--- src/rtl/ddr_cmd_arbiter.sv ---
// Two-master round-robin arbiter for the shared DDR command path.
// Read returns are steered back to their issuer via an owner-tag FIFO.
module ddr_cmd_arbiter #(
  parameter int TAG_DEPTH = 8,
  parameter int TAG_AW    = 3
) (
  input  logic              clock,
  input  logic              reset,
  input  logic              m0_req,
  input  logic              m0_read,
  input  logic [25:0]       m0_addr,
  input  logic [127:0]      m0_wdata,
  output logic              m0_wdRd,
  output logic              m0_ack,
  output logic              m0_rdValid,
  output logic              m0_rdLast,
  output logic [127:0]      m0_rdData,
  input  logic              m1_req,
  input  logic              m1_read,
  input  logic [25:0]       m1_addr,
  input  logic [127:0]      m1_wdata,
  output logic              m1_wdRd,
  output logic              m1_ack,
  output logic              m1_rdValid,
  output logic              m1_rdLast,
  output logic [127:0]      m1_rdData,
  input  logic              afFull,
  input  logic              wbFull,
  input  logic              rbEmpty,
  input  logic [127:0]      readData,
  output logic              wrAF,
  output logic              afRead,
  output logic [25:0]       afAddress,
  output logic              wrWB,
  output logic [127:0]      writeData,
  output logic              rdRB,
  output logic [TAG_AW:0]   outstanding,
  output logic              rbOrphan
);

  typedef enum logic {
    IDLE,
    WR2
  } state_e;

  localparam logic [TAG_AW:0] DEPTH = (TAG_AW + 1)'(TAG_DEPTH);

  state_e               state_q, state_d;
  logic                 lastGrant_q, lastGrant_d;
  logic                 owner_q, owner_d;
  logic                 rbHalf_q, rbHalf_d;
  logic                 rbOrphan_q, rbOrphan_d;
  logic [TAG_DEPTH-1:0] tag_q;
  logic [TAG_AW-1:0]    wptr_q, rptr_q;
  logic [TAG_AW:0]      count_q, count_d;

  logic         push, pop, head;
  logic         win, win_any, win_read;
  logic [25:0]  win_addr, own_addr;
  logic [127:0] win_wdata, own_wdata;

  always_comb begin
    win = 1'b0;
    unique case (1'b1)
      m0_req && m1_req:  win = ~lastGrant_q;
      m1_req && !m0_req: win = 1'b1;
      default:           win = 1'b0;
    endcase
    win_any   = m0_req | m1_req;
    win_read  = win ? m1_read  : m0_read;
    win_addr  = win ? m1_addr  : m0_addr;
    win_wdata = win ? m1_wdata : m0_wdata;
    own_addr  = owner_q ? m1_addr  : m0_addr;
    own_wdata = owner_q ? m1_wdata : m0_wdata;
  end

  // No skipping: a busy winner blocks the other master this cycle.
  always_comb begin
    state_d     = state_q;
    lastGrant_d = lastGrant_q;
    owner_d     = owner_q;
    push        = 1'b0;
    m0_wdRd     = 1'b0;
    m1_wdRd     = 1'b0;
    m0_ack      = 1'b0;
    m1_ack      = 1'b0;
    wrAF        = 1'b0;
    afRead      = 1'b0;
    afAddress   = '0;
    wrWB        = 1'b0;
    writeData   = '0;
    if (!reset) begin
      unique case (state_q)
        IDLE: begin
          if (win_any && win_read) begin
            if (!afFull && count_q < DEPTH) begin
              wrAF        = 1'b1;
              afRead      = 1'b1;
              afAddress   = win_addr;
              push        = 1'b1;
              lastGrant_d = win;
              m0_ack      = ~win;
              m1_ack      = win;
            end
          end else if (win_any && !wbFull) begin
            wrWB      = 1'b1;
            writeData = win_wdata;
            m0_wdRd   = ~win;
            m1_wdRd   = win;
            owner_d   = win;
            state_d   = WR2;
          end
        end
        WR2: begin
          if (!wbFull && !afFull) begin
            wrWB        = 1'b1;
            writeData   = own_wdata;
            wrAF        = 1'b1;
            afAddress   = own_addr;
            m0_wdRd     = ~owner_q;
            m1_wdRd     = owner_q;
            m0_ack      = ~owner_q;
            m1_ack      = owner_q;
            lastGrant_d = owner_q;
            state_d     = IDLE;
          end
        end
        default: state_d = IDLE;
      endcase
    end
  end

  always_comb begin
    head       = tag_q[rptr_q];
    rdRB       = !reset && !rbEmpty && (count_q != '0);
    pop        = rdRB && rbHalf_q;
    rbHalf_d   = rdRB ? ~rbHalf_q : rbHalf_q;
    rbOrphan_d = rbOrphan_q | (!rbEmpty && count_q == '0);
    m0_rdValid = rdRB && !head;
    m1_rdValid = rdRB && head;
    m0_rdLast  = m0_rdValid && rbHalf_q;
    m1_rdLast  = m1_rdValid && rbHalf_q;
    m0_rdData  = m0_rdValid ? readData : '0;
    m1_rdData  = m1_rdValid ? readData : '0;
    outstanding = reset ? '0 : count_q;
    rbOrphan    = reset ? 1'b0 : rbOrphan_q;
    count_d = count_q;
    unique case ({push, pop})
      2'b10:   count_d = count_q + (TAG_AW + 1)'(1);
      2'b01:   count_d = count_q - (TAG_AW + 1)'(1);
      default: count_d = count_q;
    endcase
  end

  always_ff @(posedge clock) begin
    if (reset) begin
      state_q     <= IDLE;
      lastGrant_q <= 1'b1;
      owner_q     <= 1'b0;
      rbHalf_q    <= 1'b0;
      rbOrphan_q  <= 1'b0;
      wptr_q      <= '0;
      rptr_q      <= '0;
      count_q     <= '0;
    end else begin
      state_q     <= state_d;
      lastGrant_q <= lastGrant_d;
      owner_q     <= owner_d;
      rbHalf_q    <= rbHalf_d;
      rbOrphan_q  <= rbOrphan_d;
      count_q     <= count_d;
      if (push) begin
        tag_q[wptr_q] <= win;
        wptr_q        <= wptr_q + TAG_AW'(1);
      end
      if (pop) begin
        rptr_q <= rptr_q + TAG_AW'(1);
      end
    end
  end

endmodule

--- config.mk ---
export PLATFORM = asap7
export DESIGN_NAME = ddr_cmd_arbiter
export DESIGN_NICKNAME = d
export VERILOG_FILES = /design/src/rtl/ddr_cmd_arbiter.sv
export SDC_FILE = /design/constraint.sdc
export NUM_CORES = 1
export LEC_CHECK = 0
export BUFFER_PORTS_ARGS = -buffer_cell BUFx2_ASAP7_75t_R
export CAP_MARGIN = 0
export CORE_AREA = 3 3 26.9 27.1
export CORNER = BC
export DETAILED_ROUTE_END_ITERATION = 8
export DIE_AREA = 0 0 29.9 30.1
export HOLD_SLACK_MARGIN = 15.0
export PLACE_DENSITY_LB_ADDON = 0.1
export SYNTH_ARGS = -nofsm -noshare
export SYNTH_HDL_FRONTEND = slang
export SYNTH_SLANG_ARGS = --single-unit
--- constraint.sdc ---
# times in ps, capacitances in fF
create_clock -name clock -period 348 [get_ports clock]
set_clock_uncertainty 10 [all_clocks]
set_input_delay 69.6 -clock clock [delete_from_list [all_inputs] [get_ports clock]]
set_output_delay 69.6 -clock clock [all_outputs]
set_load 1 [all_outputs]
==> results by group, run 1 <==
CTS
  – Level count of the clock H-tree: 1
  – Maximum clock insertion buffer count: 2
  – Post-CTS Hold Fix Bufs: 0
  – Insertion delay of the later-clocked pin in the worst-skew pair: 35 ps
  – Clock-pin slew on the worst setup and hold paths: 14 ps
  – Library cell used as clock root buffer: BUFx8
  – Sinks on the clock net: 23
  – TritonCTS buffer count: 3
  – TritonCTS clock tree: built

Drt
  – Post-detailed-route DRC marker count: 0
  – Post-detailed-route via-to-cell ratio: 6.654
  – Number of antenna-violating nets in the routed design: 0
  – Routed vias: 11.19k
  – Drt first-iter violations: 153
  – Routed wire length per instance: 4.627 um
  – Detailed-route wire length: 7778 um
  – Detailed-router iteration count before antenna repair: 4

Placed design
  – Dpl hpwl: 7101 um
  – Gp weighted congestion: 0.6147
  – Number of port buffers: 871
  – Placement Setup Slack: 0.1923 ps

Min path
  – Worst min-delay path startpoint: tag_q[2]$_DFFE_PP_
  – Min-Delay Path Depth: 1
  – Path class of the lowest-slack min-delay path: reg2reg
  – Min-Delay Endpoint: tag_q[2]$_DFFE_PP_

Run status
  – Result of the run: finished with violations
  – Violations in the final reports: setup timing

Die
  – Core region area: 567.1 um^2
  – Horizontal extent of the die: 29.90 um
  – Die Area: 900.0 um^2
  – Starting utilization of the core area: 12.40%
  – Top Ports: 872
  – Height of the chip: 30.10 um
  – Standard-cell row count: 88

Global route
  – Vias in the first global route: 10.31k
  – GRT Total Usage: 9.552%
  – Sum of overflow across all layers after global routing: 0
  – Largest net degree at the start of global routing: 52
  – Wire length of the first global-routing pass: 9561 um

Logic synthesis
  – Share of synthesized registers carrying an async set or reset: 0%
  – Ranking of synthesized cells by instance count: AND2x2 (138), AND3x1 (136), AO22x2 (102)
  – Share of the synthesized area in the top cell type: 21.14%
  – Fraction of the yosys area taken by sequential cells: 9.534%
  – Top_reg_cell synth: DFFHQNx1
  – Synthesized flop and latch total: 23
  – Distinct cells, synth: 31
  – Top area cells in the synthesized netlist: AO22x2 (21%), AND2x2 (17%), AND3x1 (17%)
  – Synthesized Nets: 1097
  – Yosys Warn Count: 1
  – Synthesized area per cell: 0.1081 um^2
  – Syn Inst Count: 651
  – Top-count cell post-synth: AND2x2
  – Post-synth design cell area: 70.35 um^2
  – Area leader, netlist: AO22x2

Final layout
  – Proportion of layout cells with a drive suffix above 1: 80.47%
  – Number of antenna diodes: 0
  – Number of nets in the final layout: 1952
  – Final Core Density: 24.77%
  – Area growth from synthesis to layout: 99.65%

Worst setup path
  – Worst endpoint required time: 268 ps
  – Dominant delay contributor by cell family on the critical path: compound AO/OA/AOI/OAI gates
  – Critical register-to-register path endpoint: count_q[2]$_SDFFE_PP0P_
  – Count of buffer and inverter cells on the critical path: 2
  – Worst Path Arrival: 272 ps
  – Total stage count of the critical path: 7
  – Cell with the largest stage delay on the worst path: DFFHQNx2
  – Number of cells on the worst reg-to-reg path: 12
  – Critical Path Sink Type: output port
  – Critical Path Source Type: register
  – Crit path kind: reg2out
  – Slowest stage delay, CP: 48 ps
  – Reg2reg start: lastGrant_q$_SDFFE_PP1P_
  – Critical path startpoint: lastGrant_q$_SDFFE_PP1P_
  – R2R setup slack: 72 ps
  – Cell breakdown of the critical path: OA211x2 -> OR5x2 -> OA21x2 -> NOR2x2 -> BUFx12f -> AO22x2 -> BUFx3
  – Top fanout value on the critical path: 47

Power and ir drop
  – Leakage power of the design: 102.2 nW
  – Share of total power in combinational logic: 64.7%
  – Internal power: 0.3718 mW
  – Clk network pwr share: 15.7%
  – Switching component of the power: 0.2265 mW
  – Flop pwr share: 19.6%
  – Switching share of total power: 37.86%
  – Worst IR drop on VDD: 2.047 mV
  – Power per unit of standard cell area: 4261 mW/mm^2

STA
  – F_max: 2846 MHz
  – Hold violation total from the final report: 0
  – Relative slew margins: 73.80%
  – Final period utilization: 101.0%
  – Setup repair after global routing missed its margin: true
  – Transition time at the pin with the least slew margin: 83.85 ps
  – Fin. max-slew vios: 0
  – Post-layout min period: 351.3 ps
  – Slack of the critical path: -3.310 ps
  – Setup Viol. Count Final: 1

Run
  – Max Cap Viol: 0
how the worst max path moves through the flow:
stage	slack, ps	endpoint
2_1_floorplan	36	writeData[100]
3_3_place_gp	0.2	writeData[41]
3_5_place_dp	0.2	writeData[41]
4_1_cts	2	writeData[88]
5_1_grt	-3	writeData[14]
6_report	-3	writeData[41]
cells by family after synthesis:
| kind of cell | synth area share [%] |
|---|---|
| AO/OA/AOI/OAI | 36.56 |
| XOR/XNOR | 1.140 |
| flip-flops | 9.534 |
| adder cells (fa/ha/maj) | 0.2902 |
| buffers and inverters | 11.40 |
| AND/OR/NAND/NOR | 41.08 |
per-stage QoR:
stage | setup TNS, ps | area [um^2] | hold slack (ps) | total power [mW] | cells
floorplan | 0 | 70.35 | 25.29 | 0.2990 | 651
global placement | 0 | 137.0 | 26.59 | 0.4972 | 1662
detailed placement | 0 | 137.0 | 26.43 | 0.4964 | 1662
CTS | 0 | 137.8 | 26.74 | 0.5904 | 1666
global route | -35.60 | 140.4 | 28.27 | 0.6244 | 1681
finish | -3.310 | 140.4 | 26.45 | 0.5984 | 1681
cell type report:
class | count | area [um^2]
Fill cell | 2831 | 426.7
Inverter | 23 | 1.035
Sequential cell | 23 | 6.736
Timing Repair Buffer | 930 | 70.77
Multi-Input combinational cell | 525 | 56.02
Clock buffer | 4 | 0.7582
Tap cell | 176 | 5.132
cell usage in the layout, fill, tap and decap left out, types with 3 or more instances in the layout:
cell	synthesis	routed
AND2x2	138	137
AND3x1	136	133
AND3x2	0	3
AND4x1	6	6
AO21x1	12	12
AO22x1	52	52
AO22x2	102	102
AOI21x1	3	3
BUFx10	0	3
BUFx12f	1	4
BUFx2	67	861
BUFx3	1	44
BUFx4f	0	3
BUFx6f	12	14
BUFx8	0	3
DFFHQNx1	23	21
INVx1	21	21
NAND2x1	11	10
NOR2x1	18	18
OA211x2	8	8
OA21x2	8	8
OAI21x1	6	6
OR2x2	3	3
OR3x1	5	3
OR4x1	4	4
XNOR2x2	4	4
timing repair:
action                     CTS  global route
pin swaps                    1            41
gates cloned                 0             3
setup endpoints to repair   99           195
resized for setup            3            34
setup buffers                0            12
flip-flops by register name, summed over array words and instances, names as in the netlist:
signal,cells
tag_q,8
owner_q,1
rptr_q,3
count_q,4
state_q,1
wptr_q,3
rbOrphan_q,1
rbHalf_q,1
lastGrant_q,1
routing by layer:
layer  track usage, %  vias up  wire length (um)
M1                  -     4082                 -
M2              14.70     5319              2160
M3              15.24     1145              2763
M4              8.190      639              1314
M5              10.30        0              1540
M6                  0        0                 0
M7                  0        -                 0
power groups by stage:
stage	sequential [mW]	combinational (mW)	clock [mW]
2_1_floorplan	0.119	0.180	0
3_3_place_gp	0.121	0.376	0
3_5_place_dp	0.121	0.376	0
4_1_cts	0.117	0.377	0.0960
5_1_grt	0.118	0.408	0.0985
6_report	0.117	0.387	0.0941
Note: power is estimated with default switching activity, not from simulation.
==> inputs of run 2 (changes only) <==
--- a/config.mk
+++ b/config.mk
@@ -7,12 +7,15 @@
 export LEC_CHECK = 0
 export BUFFER_PORTS_ARGS = -buffer_cell BUFx2_ASAP7_75t_R
 export CAP_MARGIN = 0
-export CORE_AREA = 3 3 26.9 27.1
+export CELL_PAD_IN_SITES_DETAIL_PLACEMENT = 1
+export CELL_PAD_IN_SITES_GLOBAL_PLACEMENT = 1
+export CORE_AREA = 3 3 26.8 27
 export CORNER = BC
 export DETAILED_ROUTE_END_ITERATION = 8
-export DIE_AREA = 0 0 29.9 30.1
+export DIE_AREA = 0 0 29.8 30
 export HOLD_SLACK_MARGIN = 15.0
 export PLACE_DENSITY_LB_ADDON = 0.1
+export REMOVE_ABC_BUFFERS = 1
 export SYNTH_ARGS = -nofsm -noshare
 export SYNTH_HDL_FRONTEND = slang
 export SYNTH_SLANG_ARGS = --single-unit
==> results by group, run 2 (synthesized netlist as in run 1, its figures left out) <==
Power and ir drop
  – Switching component of the power: 0.2391 mW
  – Power per unit of standard cell area: 4238 mW/mm^2
  – Leakage power of the design: 101.6 nW
  – Internal power: 0.3536 mW
  – Share of total power in combinational logic: 67.5%
  – Flop pwr share: 19.7%
  – Clk network pwr share: 12.8%
  – Post-route total power: 0.5928 mW
  – Switching share of total power: 40.34%
  – Worst IR drop on VDD: 2.231 mV

Final layout
  – Largest register by flop count: tag_q
  – Number of antenna diodes: 0
  – Final Non-Filler Cells: 1677
  – Area growth from synthesis to layout: 98.82%
  – Leading cell types in the layout, fill and taps excluded: BUFx2 (873), AND2x2 (135), AND3x1 (134)
  – Number of nets in the final layout: 1948
  – Number of flip-flops under the largest register name: 8
  – Proportion of layout cells with a drive suffix above 1: 80.55%
  – Final Core Density: 24.78%
  – Registers with the most flip-flops: tag_q x8, count_q x4
  – Number of fill cells in the layout: 3383
  – Most common cell after layout, fill and taps aside: BUFx2

Drt
  – Drt first-iter violations: 198
  – Number of antenna-violating nets in the routed design: 0
  – Detailed-router iteration count before antenna repair: 4
  – Detailed-route wire length: 9533 um
  – Routed vias: 11.73k
  – Post-detailed-route DRC marker count: 0
  – Post-detailed-route via-to-cell ratio: 6.992
  – Routed wire length per instance: 5.685 um

Worst setup path
  – Worst endpoint required time: 268 ps
  – Crit path kind: in2out
  – Critical path startpoint: m0_req
  – Reg2reg start: lastGrant_q$_SDFFE_PP1P_
  – Capturing element of the worst setup path: writeData[6]
  – Number of cells on the worst reg-to-reg path: 12
  – R2R setup slack: 77 ps
  – Top fanout value on the critical path: 25
  – Critical Path Source Type: input port
  – Worst Path Arrival: 270 ps
  – Critical register-to-register path endpoint: count_q[2]$_SDFFE_PP0P_
  – Critical Path Sink Type: output port

Global route
  – Wire length of the first global-routing pass: 11560 um
  – Largest net degree at the start of global routing: 132
  – Vias in the first global route: 10.71k
  – Sum of overflow across all layers after global routing: 0
  – GRT Total Usage: 11.89%

STA
  – Setup repair after global routing missed its margin: true
  – Hold violation total from the final report: 0
  – Slack of the critical path: -1.504 ps
  – Transition time at the pin with the least slew margin: 127.3 ps
  – Worst hold slack after final layout: 27.28 ps
  – Relative slew margins: 60.21%
  – Final period utilization: 100.4%
  – F_max: 2861 MHz
  – Fin. max-slew vios: 0
  – Setup Viol. Count Final: 20
  – Post-layout min period: 349.5 ps

CTS
  – TritonCTS clock tree: built
  – Clock-pin slew on the worst setup and hold paths: 13 ps
  – Sinks on the clock net: 23
  – Insertion delay of the later-clocked pin in the worst-skew pair: 35 ps
  – Library cell used as clock root buffer: BUFx8
  – Level count of the clock H-tree: 1
  – Maximum clock insertion buffer count: 2
  – TritonCTS buffer count: 3

Placed design
  – Gp weighted congestion: 0.8601
  – Instance count after placement with tap cells included: 1657
  – Dpl hpwl: 8790 um
  – Number of port buffers: 871
  – Placement Setup Slack: 0.2571 ps

Die
  – Core region area: 564.5 um^2
  – Starting utilization of the core area: 12.46%
  – Top Ports: 872
  – Die Area: 894.0 um^2
  – Horizontal extent of the die: 29.80 um
  – Height of the chip: 30 um
  – Standard-cell row count: 88

Min path
  – Path class of the lowest-slack min-delay path: reg2reg

Run
  – Max Cap Viol: 0

Run status
  – Result of the run: finished with violations
  – Violations in the final reports: setup timing
[run 2: worst min-delay path by stage]
stage	start	end	slack, ps	cells after the start
floorplan	tag_q[2]$_DFFE_PP_	tag_q[2]$_DFFE_PP_	25	1
global placement	tag_q[2]$_DFFE_PP_	tag_q[2]$_DFFE_PP_	27	1
detailed placement	tag_q[2]$_DFFE_PP_	tag_q[2]$_DFFE_PP_	27	1
CTS	tag_q[2]$_DFFE_PP_	tag_q[2]$_DFFE_PP_	28	1
global route	tag_q[2]$_DFFE_PP_	tag_q[2]$_DFFE_PP_	29	1
finish	tag_q[2]$_DFFE_PP_	tag_q[2]$_DFFE_PP_	27	1
[run 2: per-layer routing]
layer,share of wire [%],GRT usage [%],wire (um),vias to the layer above
M3,33,17.08,3120,1302
M1,-,-,-,4074
M4,23,14.32,2147,486
M7,0,0,0,-
M5,14,9.050,1288,18
M6,0.61,0.6953,58,6
M2,31,19.69,2917,5840
[run 2: what timing repair did]
item,4_1_cts,5_1_grt
setup buffers,1,13
pin swaps,2,5
gates resized for setup,5,17
endpoints found under the setup margin,195,313
hold buffers,0,0
cloned,0,2
[run 2: final cells by class]
| class | count | area [um^2] | share of cell area, % |
|---|---|---|---|
| clock buffer | 4 | 0.5978 | 0.4274 |
| inverter | 23 | 1.050 | 0.7505 |
| multi-input combinational | 525 | 56.24 | 40.21 |
| sequential | 23 | 6.751 | 4.826 |
| tap | 176 | 5.132 | 3.669 |
| timing repair buffer | 926 | 70.10 | 50.12 |
[run 2: through the flow]
stage          cell area (um^2)  TNS (ps)
2_1_floorplan             63.36    -72563
4_1_cts                   137.6         0
5_1_grt                   139.9    -267.3
3_3_place_gp              136.7         0
6_report                  139.9    -8.617
3_5_place_dp              136.7         0
[run 2: critical path, stage by stage]
cell and delay (ps):
BUFx2 12, INVx2 6, OA211x2 23, OR5x2 39, OA21x2 21, NOR2x2 12, BUFx6f 18, BUFx6f 20
AO22x1 23, BUFx2 15
[run 2: power by group through the flow]
stage                     Sequential [mW]  Combinational [mW]  Clock, mW
after floorplan                     0.119               0.155          0
after global placement              0.120               0.390          0
after detailed placement            0.120               0.389          0
after CTS                           0.117               0.391     0.0778
after global routing                0.117               0.418     0.0809
final                               0.117               0.400     0.0761
==> inputs of run 3 (changes only) <==
--- a/config.mk
+++ b/config.mk
@@ -5,14 +5,14 @@
 export SDC_FILE = /design/constraint.sdc
 export NUM_CORES = 1
 export LEC_CHECK = 0
-export BUFFER_PORTS_ARGS = -buffer_cell BUFx2_ASAP7_75t_R
 export CAP_MARGIN = 0
 export CELL_PAD_IN_SITES_DETAIL_PLACEMENT = 1
 export CELL_PAD_IN_SITES_GLOBAL_PLACEMENT = 1
-export CORE_AREA = 3 3 26.8 27
+export CORE_AREA = 1 1 28.5 28.7
 export CORNER = BC
 export DETAILED_ROUTE_END_ITERATION = 8
-export DIE_AREA = 0 0 29.8 30
+export DIE_AREA = 0 0 29.5 29.7
+export DONT_BUFFER_PORTS = 1
 export HOLD_SLACK_MARGIN = 15.0
 export PLACE_DENSITY_LB_ADDON = 0.1
 export REMOVE_ABC_BUFFERS = 1
==> results by group, run 3 (synthesized netlist as in run 1, its figures left out) <==
Run status
  – Result of the run: complete, no violations

STA
  – Fin. max-slew vios: 0
  – F_max: 2916 MHz
  – Relative slew margins: 75.34%
  – Setup Viol. Count Final: 0
  – Transition time at the pin with the least slew margin: 78.90 ps
  – Hold violation total from the final report: 0
  – Final period utilization: 98.55%
  – Post-layout min period: 342.9 ps
  – Setup repair after global routing missed its margin: true
  – Setup TNS: 0 ps

Worst setup path
  – Number of cells on the worst reg-to-reg path: 12
  – Critical Path Source Type: register
  – Worst Path Arrival: 263 ps
  – Top fanout value on the critical path: 15
  – Critical Path Sink Type: output port
  – Worst endpoint required time: 268 ps
  – Crit path kind: reg2out

Global route
  – GRT Total Usage: 7.485%
  – Wire length of the first global-routing pass: 7265 um
  – Vias in the first global route: 7267
  – Sum of overflow across all layers after global routing: 0
  – Largest net degree at the start of global routing: 52

CTS
  – Level count of the clock H-tree: 1
  – Post-CTS Hold Fix Bufs: 0
  – Insertion delay of the later-clocked pin in the worst-skew pair: 36 ps
  – Clock-pin slew on the worst setup and hold paths: 14 ps
  – Sinks on the clock net: 23
  – TritonCTS clock tree: built
  – Maximum clock insertion buffer count: 2
  – Library cell used as clock root buffer: BUFx8
  – TritonCTS buffer count: 3

Final layout
  – Final Non-Filler Cells: 866
  – Proportion of layout cells with a drive suffix above 1: 52.46%
  – Number of fill cells in the layout: 3095
  – Area growth from synthesis to layout: 7.378%
  – Registers with the most flip-flops: tag_q x8, count_q x4
  – Number of nets in the final layout: 1057
  – Largest register by flop count: tag_q
  – Leading cell types in the layout, fill and taps excluded: AND2x2 (138), AND3x1 (134), AO22x2 (109)
  – Number of antenna diodes: 0
  – Most common cell after layout, fill and taps aside: AND2x2
  – Number of flip-flops under the largest register name: 8

Min path
  – Path class of the lowest-slack min-delay path: in2reg
  – Min-Delay Path Depth: 1

Die
  – Height of the chip: 29.70 um
  – Core region area: 755.5 um^2
  – Top Ports: 872
  – Horizontal extent of the die: 29.50 um
  – Die Area: 876.2 um^2
  – Standard-cell row count: 102
  – Starting utilization of the core area: 9.312%

Drt
  – Drt first-iter violations: 115
  – Post-detailed-route via-to-cell ratio: 8.895
  – Routed vias: 7703
  – Number of antenna-violating nets in the routed design: 0
  – Routed wire length per instance: 6.888 um
  – Detailed-router iteration count before antenna repair: 4
  – Post-detailed-route DRC marker count: 0
  – Detailed-route wire length: 5965 um

Placed design
  – Gp weighted congestion: 0.6988
  – Instance count after placement with tap cells included: 857
  – Number of port buffers: 0
  – Dpl hpwl: 5457 um

Power and ir drop
  – Worst IR drop on VDD: 1.577 mV
  – Power per unit of standard cell area: 5498 mW/mm^2
  – Post-route total power: 0.4153 mW
  – Leakage power of the design: 49.72 nW

Run
  – Max Cap Viol: 0
run 3: layer usage:
metal,wire (um),global-route usage (%),part of all wire [%],vias up
M3,1726,9.387,29,1199
M4,1561,10.45,26,600
M1,-,-,-,2290
M5,840,6.015,14,22
M2,1786,12.48,30,3588
M7,2,0,0.034,-
M6,46,0.5837,0.77,4
run 3: repair_timing:
item / 4_1_cts / 5_1_grt
gates resized for setup: 1 / 17
endpoints found under the setup margin: 78 / 134
pin swaps: 27 / 11
setup buffers: 1 / 3
gates cloned: 0 / 1
run 3: final cells by class:
class                           count  area, um^2  share of cell area, %
Multi-Input combinational cell    524       55.81                  73.89
Timing Repair Buffer               36       3.732                  4.941
Clock buffer                        4      0.7582                  1.004
Sequential cell                    23       6.736                  8.917
Inverter                           23       1.035                  1.370
Tap cell                          256       7.465                  9.882
run 3: critical path: stages, from the launching register on:
cell and delay [ps]:
DFFHQNx2 50, OA211x2 27, OR5x2 40, OA21x2 21, NOR2x2 19, BUFx3 19, BUFx6f 15, AO22x2 28
run 3: per-stage QoR:
| step | hold slack [ps] | utilization, % | worst slack (ps) | cell area (um^2) |
|---|---|---|---|---|
| 2_1_floorplan | 25.29 | - | -352.1 | 63.36 |
| 6_report | 20.02 | 9.999 | 5.059 | 75.54 |
| 3_5_place_dp | 27.17 | 9.785 | 12.28 | 73.92 |
| 4_1_cts | 19.58 | 9.898 | 0.01926 | 74.78 |
| 3_3_place_gp | 26.91 | 9.785 | 13.27 | 73.92 |
| 5_1_grt | 20.52 | 9.999 | -0.1446 | 75.54 |
run 3: power by group:
part / switching, mW / total (mW) / internal [mW]
Clock: 0.0366 / 0.0952 / 0.0585
Combinational: 0.132 / 0.203 / 0.0713
Sequential: 0.00706 / 0.117 / 0.110
Total: 0.175 / 0.415 / 0.240
run 3: worst paths after layout:
path	end	startpoint	slack, ps
max reg2reg	count_q[2]$_SDFFE_PP0P_	lastGrant_q$_SDFFE_PP1P_	77
min reg2reg	tag_q[2]$_DFFE_PP_	tag_q[2]$_DFFE_PP_	27
min	wptr_q[1]$_SDFFE_PP0P_	reset	20
max	writeData[40]	lastGrant_q$_SDFFE_PP1P_	5
